`src/rtl/systolic_feeder.sv`:
```
// Skewed operand feeder for a 4x4 systolic array.
// Holds A/B banks and streams them row/column-skewed after a clear pulse.
module systolic_feeder #(
  parameter int DATA_WIDTH = 32
) (
  input  logic                  clk_i,
  input  logic                  rst_i,
  input  logic                  wr_en_i,
  input  logic                  wr_sel_i,
  input  logic [3:0]            wr_addr_i,
  input  logic [DATA_WIDTH-1:0] wr_data_i,
  input  logic                  start_i,
  output logic [DATA_WIDTH-1:0] left_o_0,
  output logic [DATA_WIDTH-1:0] left_o_1,
  output logic [DATA_WIDTH-1:0] left_o_2,
  output logic [DATA_WIDTH-1:0] left_o_3,
  output logic [DATA_WIDTH-1:0] up_o_0,
  output logic [DATA_WIDTH-1:0] up_o_1,
  output logic [DATA_WIDTH-1:0] up_o_2,
  output logic [DATA_WIDTH-1:0] up_o_3,
  output logic                  clr_o,
  output logic                  busy_o,
  output logic                  done_o
);

  typedef enum logic [2:0] {
    IDLE, CLEAR, FEED, DRAIN, DONE
  } state_t;

  state_t state;
  logic [2:0] cnt;
  logic [2:0] t_nxt;

  logic [DATA_WIDTH-1:0] a_q [16];
  logic [DATA_WIDTH-1:0] b_q [16];
  logic [DATA_WIDTH-1:0] left_q [4];
  logic [DATA_WIDTH-1:0] up_q [4];
  logic [DATA_WIDTH-1:0] left_d [4];
  logic [DATA_WIDTH-1:0] up_d [4];

  // Values for the FEED step about to be entered; registered on the edge.
  always_comb begin
    t_nxt = (state == CLEAR) ? 3'd0 : cnt + 3'd1;
    for (int r = 0; r < 4; r++) begin
      left_d[r] = '0;
      up_d[r]   = '0;
      for (int k = 0; k < 4; k++) begin
        if (int'(t_nxt) == r + k) begin
          left_d[r] = a_q[r*4+k];
          up_d[r]   = b_q[k*4+r];
        end
      end
    end
  end

  always_ff @(posedge clk_i or posedge rst_i) begin
    if (rst_i) begin
      state  <= IDLE;
      cnt    <= '0;
      clr_o  <= 1'b0;
      busy_o <= 1'b0;
      done_o <= 1'b0;
      for (int i = 0; i < 4; i++) begin
        left_q[i] <= '0;
        up_q[i]   <= '0;
      end
      for (int i = 0; i < 16; i++) begin
        a_q[i] <= '0;
        b_q[i] <= '0;
      end
    end else begin
      if (state == IDLE && wr_en_i) begin
        if (wr_sel_i) b_q[wr_addr_i] <= wr_data_i;
        else          a_q[wr_addr_i] <= wr_data_i;
      end
      clr_o  <= 1'b0;
      done_o <= 1'b0;
      for (int i = 0; i < 4; i++) begin
        left_q[i] <= '0;
        up_q[i]   <= '0;
      end
      unique case (state)
        IDLE: begin
          if (start_i) begin
            state  <= CLEAR;
            clr_o  <= 1'b1;
            busy_o <= 1'b1;
          end
        end
        CLEAR: begin
          state <= FEED;
          cnt   <= '0;
          left_q <= left_d;
          up_q   <= up_d;
        end
        FEED: begin
          if (cnt == 3'd6) begin
            state <= DRAIN;
            cnt   <= '0;
          end else begin
            cnt    <= cnt + 3'd1;
            left_q <= left_d;
            up_q   <= up_d;
          end
        end
        DRAIN: begin
          if (cnt == 3'd3) begin
            state  <= DONE;
            cnt    <= '0;
            done_o <= 1'b1;
          end else begin
            cnt <= cnt + 3'd1;
          end
        end
        DONE: begin
          state  <= IDLE;
          busy_o <= 1'b0;
        end
        default: state <= IDLE;
      endcase
    end
  end

  assign left_o_0 = left_q[0];
  assign left_o_1 = left_q[1];
  assign left_o_2 = left_q[2];
  assign left_o_3 = left_q[3];
  assign up_o_0   = up_q[0];
  assign up_o_1   = up_q[1];
  assign up_o_2   = up_q[2];
  assign up_o_3   = up_q[3];

endmodule
```
`config.mk`:
```
export PLATFORM = asap7
export DESIGN_NAME = systolic_feeder
export DESIGN_NICKNAME = d
export VERILOG_FILES = /design/src/rtl/systolic_feeder.sv
export SDC_FILE = /design/constraint.sdc
export NUM_CORES = 2
export LEC_CHECK = 0
export BUFFER_PORTS_ARGS = -buffer_cell BUFx2_ASAP7_75t_R
export CORE_MARGIN = 1.5
export CORE_UTILIZATION = 50
export CORNER = BC
export CTS_CLUSTER_SIZE = 24
export DETAILED_ROUTE_END_ITERATION = 7
export PLACE_DENSITY = 0.71
export SLEW_MARGIN = 10
export SYNTH_ARGS = -nofsm -noshare
export SYNTH_HDL_FRONTEND = slang
export SYNTH_SLANG_ARGS = --single-unit
```
`constraint.sdc`:
```
# times in ps, capacitances in fF
create_clock -name clk_i -period 3280 [get_ports clk_i]
set_input_delay 984 -clock clk_i [delete_from_list [all_inputs] [get_ports clk_i]]
set_output_delay 984 -clock clk_i [all_outputs]
set_load 1 [all_outputs]
```
==> run metrics <==
setup-violating endpoint count in the final report=0; die height=46.7 µm; worst hold path class=reg2reg; ratio of total power to cell area=2010 nW/µm²; Relative slew margins=-0.0984; Clock Tree Root=BUFx16f_ASAP7_75t_R; total power consumption of the routed design=2.10 mW; net total in the final layout=7,819; yosys warns=1; starting density of the core=0.503; Register Area=489 µm²; via total after detailed routing=65,639; Residual DRC=0; final-report hold violation count=0; Critical Path Fanout Max=72; violations in the final reports=max-slew violations; Leak=540 nW; placer's final routability congestion estimate=0.573; main flop type after synthesis=DFFASRHQNx1_ASAP7_75t_R; insertion delay to the later sink of the worst-skew pair=79 ps; most common library cells after synthesis=DFFASRHQNx1_ASAP7_75t_R (1,289), OA21x2_ASAP7_75t_R (1,164), INVx1_ASAP7_75t_R (1,155), OR2x2_ASAP7_75t_R (523), BUFx2_ASAP7_75t_R (511); hold_sp=a_q[474]$_DFFE_PP0P_; Post-CTS Hold Buffers=0; Antenna Nets Post-Route=0; total core area=1900 µm²; leading cell types by total area after synthesis=DFFASRHQNx1_ASAP7_75t_R (51%), OA21x2_ASAP7_75t_R (12%), INVx1_ASAP7_75t_R (5.3%), OR2x2_ASAP7_75t_R (4.8%), AND3x1_ASAP7_75t_R (4.4%); category of the critical setup timing path=in2reg; cell with the most instances after synthesis=DFFASRHQNx1_ASAP7_75t_R; overflow left after global routing=0; Clock Tree Buf Depth=3; critical path data arrival time=1341 ps; First-pass DRT Iterations=4; Data required, critical path=3337 ps; TritonCTS clock tree=done; number of I/O pins=300; GRT Overall Usage=0.132; endpoint of the worst-slack reg-to-reg timing path=left_o_0[8]$_DFF_PP0_; PortBufs=299; number of cells on the worst hold path=1; sequential cell area fraction in the yosys report=0.512; startpoint type of the worst setup path=input port; Iteration-0 DRC Markers=1,719; final std cell area, no fill=1050 µm²; worst reg2reg startpoint=cnt[2]$_DFFE_PP0P_; floorplan die width=46.7 µm; final core occ=0.551; total negative slack for setup checks=0 ps; number of levels in the clock H-tree=3; number of different library cells in the post-synthesis netlist=37; highest clock rate=0.779 GHz; Yosys top cell by area=DFFASRHQNx1_ASAP7_75t_R; number of global-route vias before repair=56,676; Hold Worst Slack=39.7 ps; Fin Clk Skew=8.66 ps; pin count of the biggest net entering global routing=150; cells after synthesis=6,643; result of the run=complete, but fails checks; Syn-to-layout area delta=9.61%; fin crit period=1283 ps; mean number of vias per cell=7.97; first-pass GRT wire length=35.6 mm; mapped cell area=954 µm²; post-detailed-routing wire length=24.6 mm; clock sinks=1,289; Die Footprint=2180 µm²; number of gates resized after cts=0; share of layout cells above drive strength 1=0.320; transition time of the tightest slew-check pin=351 ps; depth of the worst register-to-register path=6; total half-perimeter wirelength after legalization and detailed placement=14.1 mm; number of inserted diodes=0; Hold Path Sink=a_q[474]$_DFFE_PP0P_; number of buffers created by CTS=68; Post-Synthesis Mean Instance Area=0.144 µm²; final number of max-transition violations=51; number of violations of the max-capacitance limit=0; area of combinational cells with multiple inputs=371 µm²; Filler cells=9,703; post-CTS setup buffers=0; CTS clock-pin slew for the worst setup and hold paths=17 ps; crit share post-route=0.391; maximum VDD drop=1.27 mV; register-to-register path setup slack=2801 ps; RSZ-0062 raised after global routing=false; Worst setup EP type=flip-flop; area fraction of the dominant cell type after synthesis=0.512; Routed WL per cell=2.99 µm; area after detailed placement=1010 µm²; Async S/R FF share, synth=1.00; number of placement rows=161; number of register bits inferred by synthesis=1,289
==> power breakdown <==
part           internal, mW  switching, mW  leakage (nW)
sequential            0.648         0.0527           142
clock                 0.330          0.212          37.6
combinational         0.399          0.459           361
total                  1.38          0.724           540
==> state kept, by name, summed over array words and instances (netlist names) <==
signal	flops
done_o	1
up_o_2	32
state	3
left_o_3	32
left_o_0	32
up_o_0	32
busy_o	1
up_o_1	32
left_o_1	32
left_o_2	32
clr_o	1
up_o_3	32
b_q	512
a_q	512
cnt	3
==> layer usage <==
layer / GRT usage / vias to the layer above / wire [µm]
M7: 0 / - / 2
M6: 0 / 2 / 18
M5: 0.0213 / 14 / 575
M4: 0.0482 / 486 / 3880
M3: 0.269 / 5671 / 12100
M2: 0.312 / 37039 / 8110
M1: - / 22427 / -
==> logic make-up (layout without fill, tap and decap cells) <==
family                 Yosys count  count (layout)  synth area share
AND/OR/NAND/NOR               1810            1810             0.171
flip-flops                    1289            1289             0.512
XOR/XNOR                         1               1          0.000168
buffers and inverters         1750            1648             0.100
other                            1            1289         0.0000458
AO/OA/AOI/OAI                 1792            1792             0.216
==> how the worst max path moves through the flow <==
stage	from	to	slack, ps	cells after the start
finish	wr_addr_i[1]	a_q[333]$_DFFE_PP0P_	1997	6
global placement	wr_addr_i[1]	a_q[335]$_DFFE_PP0P_	1954	6
floorplan	rst_i	a_q[0]$_DFFE_PP0P_	1043	1
CTS	wr_addr_i[1]	a_q[333]$_DFFE_PP0P_	2040	6
global route	rst_i	b_q[393]$_DFFE_PP0P_	2005	5
detailed placement	wr_addr_i[1]	a_q[332]$_DFFE_PP0P_	1951	6
==> final cells by class <==
type	count	area share
flip-flops and latches	1289	0.467
multi-input cells	3603	0.354
tie cells	1289	0.0539
inverters	1157	0.0486
clock buffers	112	0.0350
repair buffers	370	0.0288
well taps	403	0.0112
clock inverters	9	0.000906
==> placed cells by master, fill, tap and decap left out, drive strengths merged, types with 4 or more instances in the layout <==
master	Yosys	layout
AOI221	22	22
AOI21	54	54
OR3	5	5
OR5	4	4
NOR2	132	132
OR2	523	523
OA211	43	43
AO32	44	44
OA22	23	23
AND5	11	11
AND2	43	43
INV	1157	1165
TIEHI	1	1289
OA31	130	130
BUF	593	482
AND4	205	205
NAND3	4	4
OA21	1164	1164
DFFASRHQN	1289	1289
AND3	482	482
NAND2	400	400
OA33	23	23
AO21	243	243
OA221	42	42
==> critical path, stage by stage <==
cell	delay, ps
BUFx2_ASAP7_75t_R	23
INVx1_ASAP7_75t_R	26
AND2x2_ASAP7_75t_R	23
BUFx3_ASAP7_75t_R	40
NAND2x1_ASAP7_75t_R	156
OA21x2_ASAP7_75t_R	37
==> stage by stage <==
step	setup slack, ps	instances
6_report	1997	8232
5_1_grt	2005	8232
4_1_cts	2040	8227
3_5_place_dp	1951	8106
3_3_place_gp	1954	8106
2_1_floorplan	1043	7931
Power figures use the tool's default switching activity.
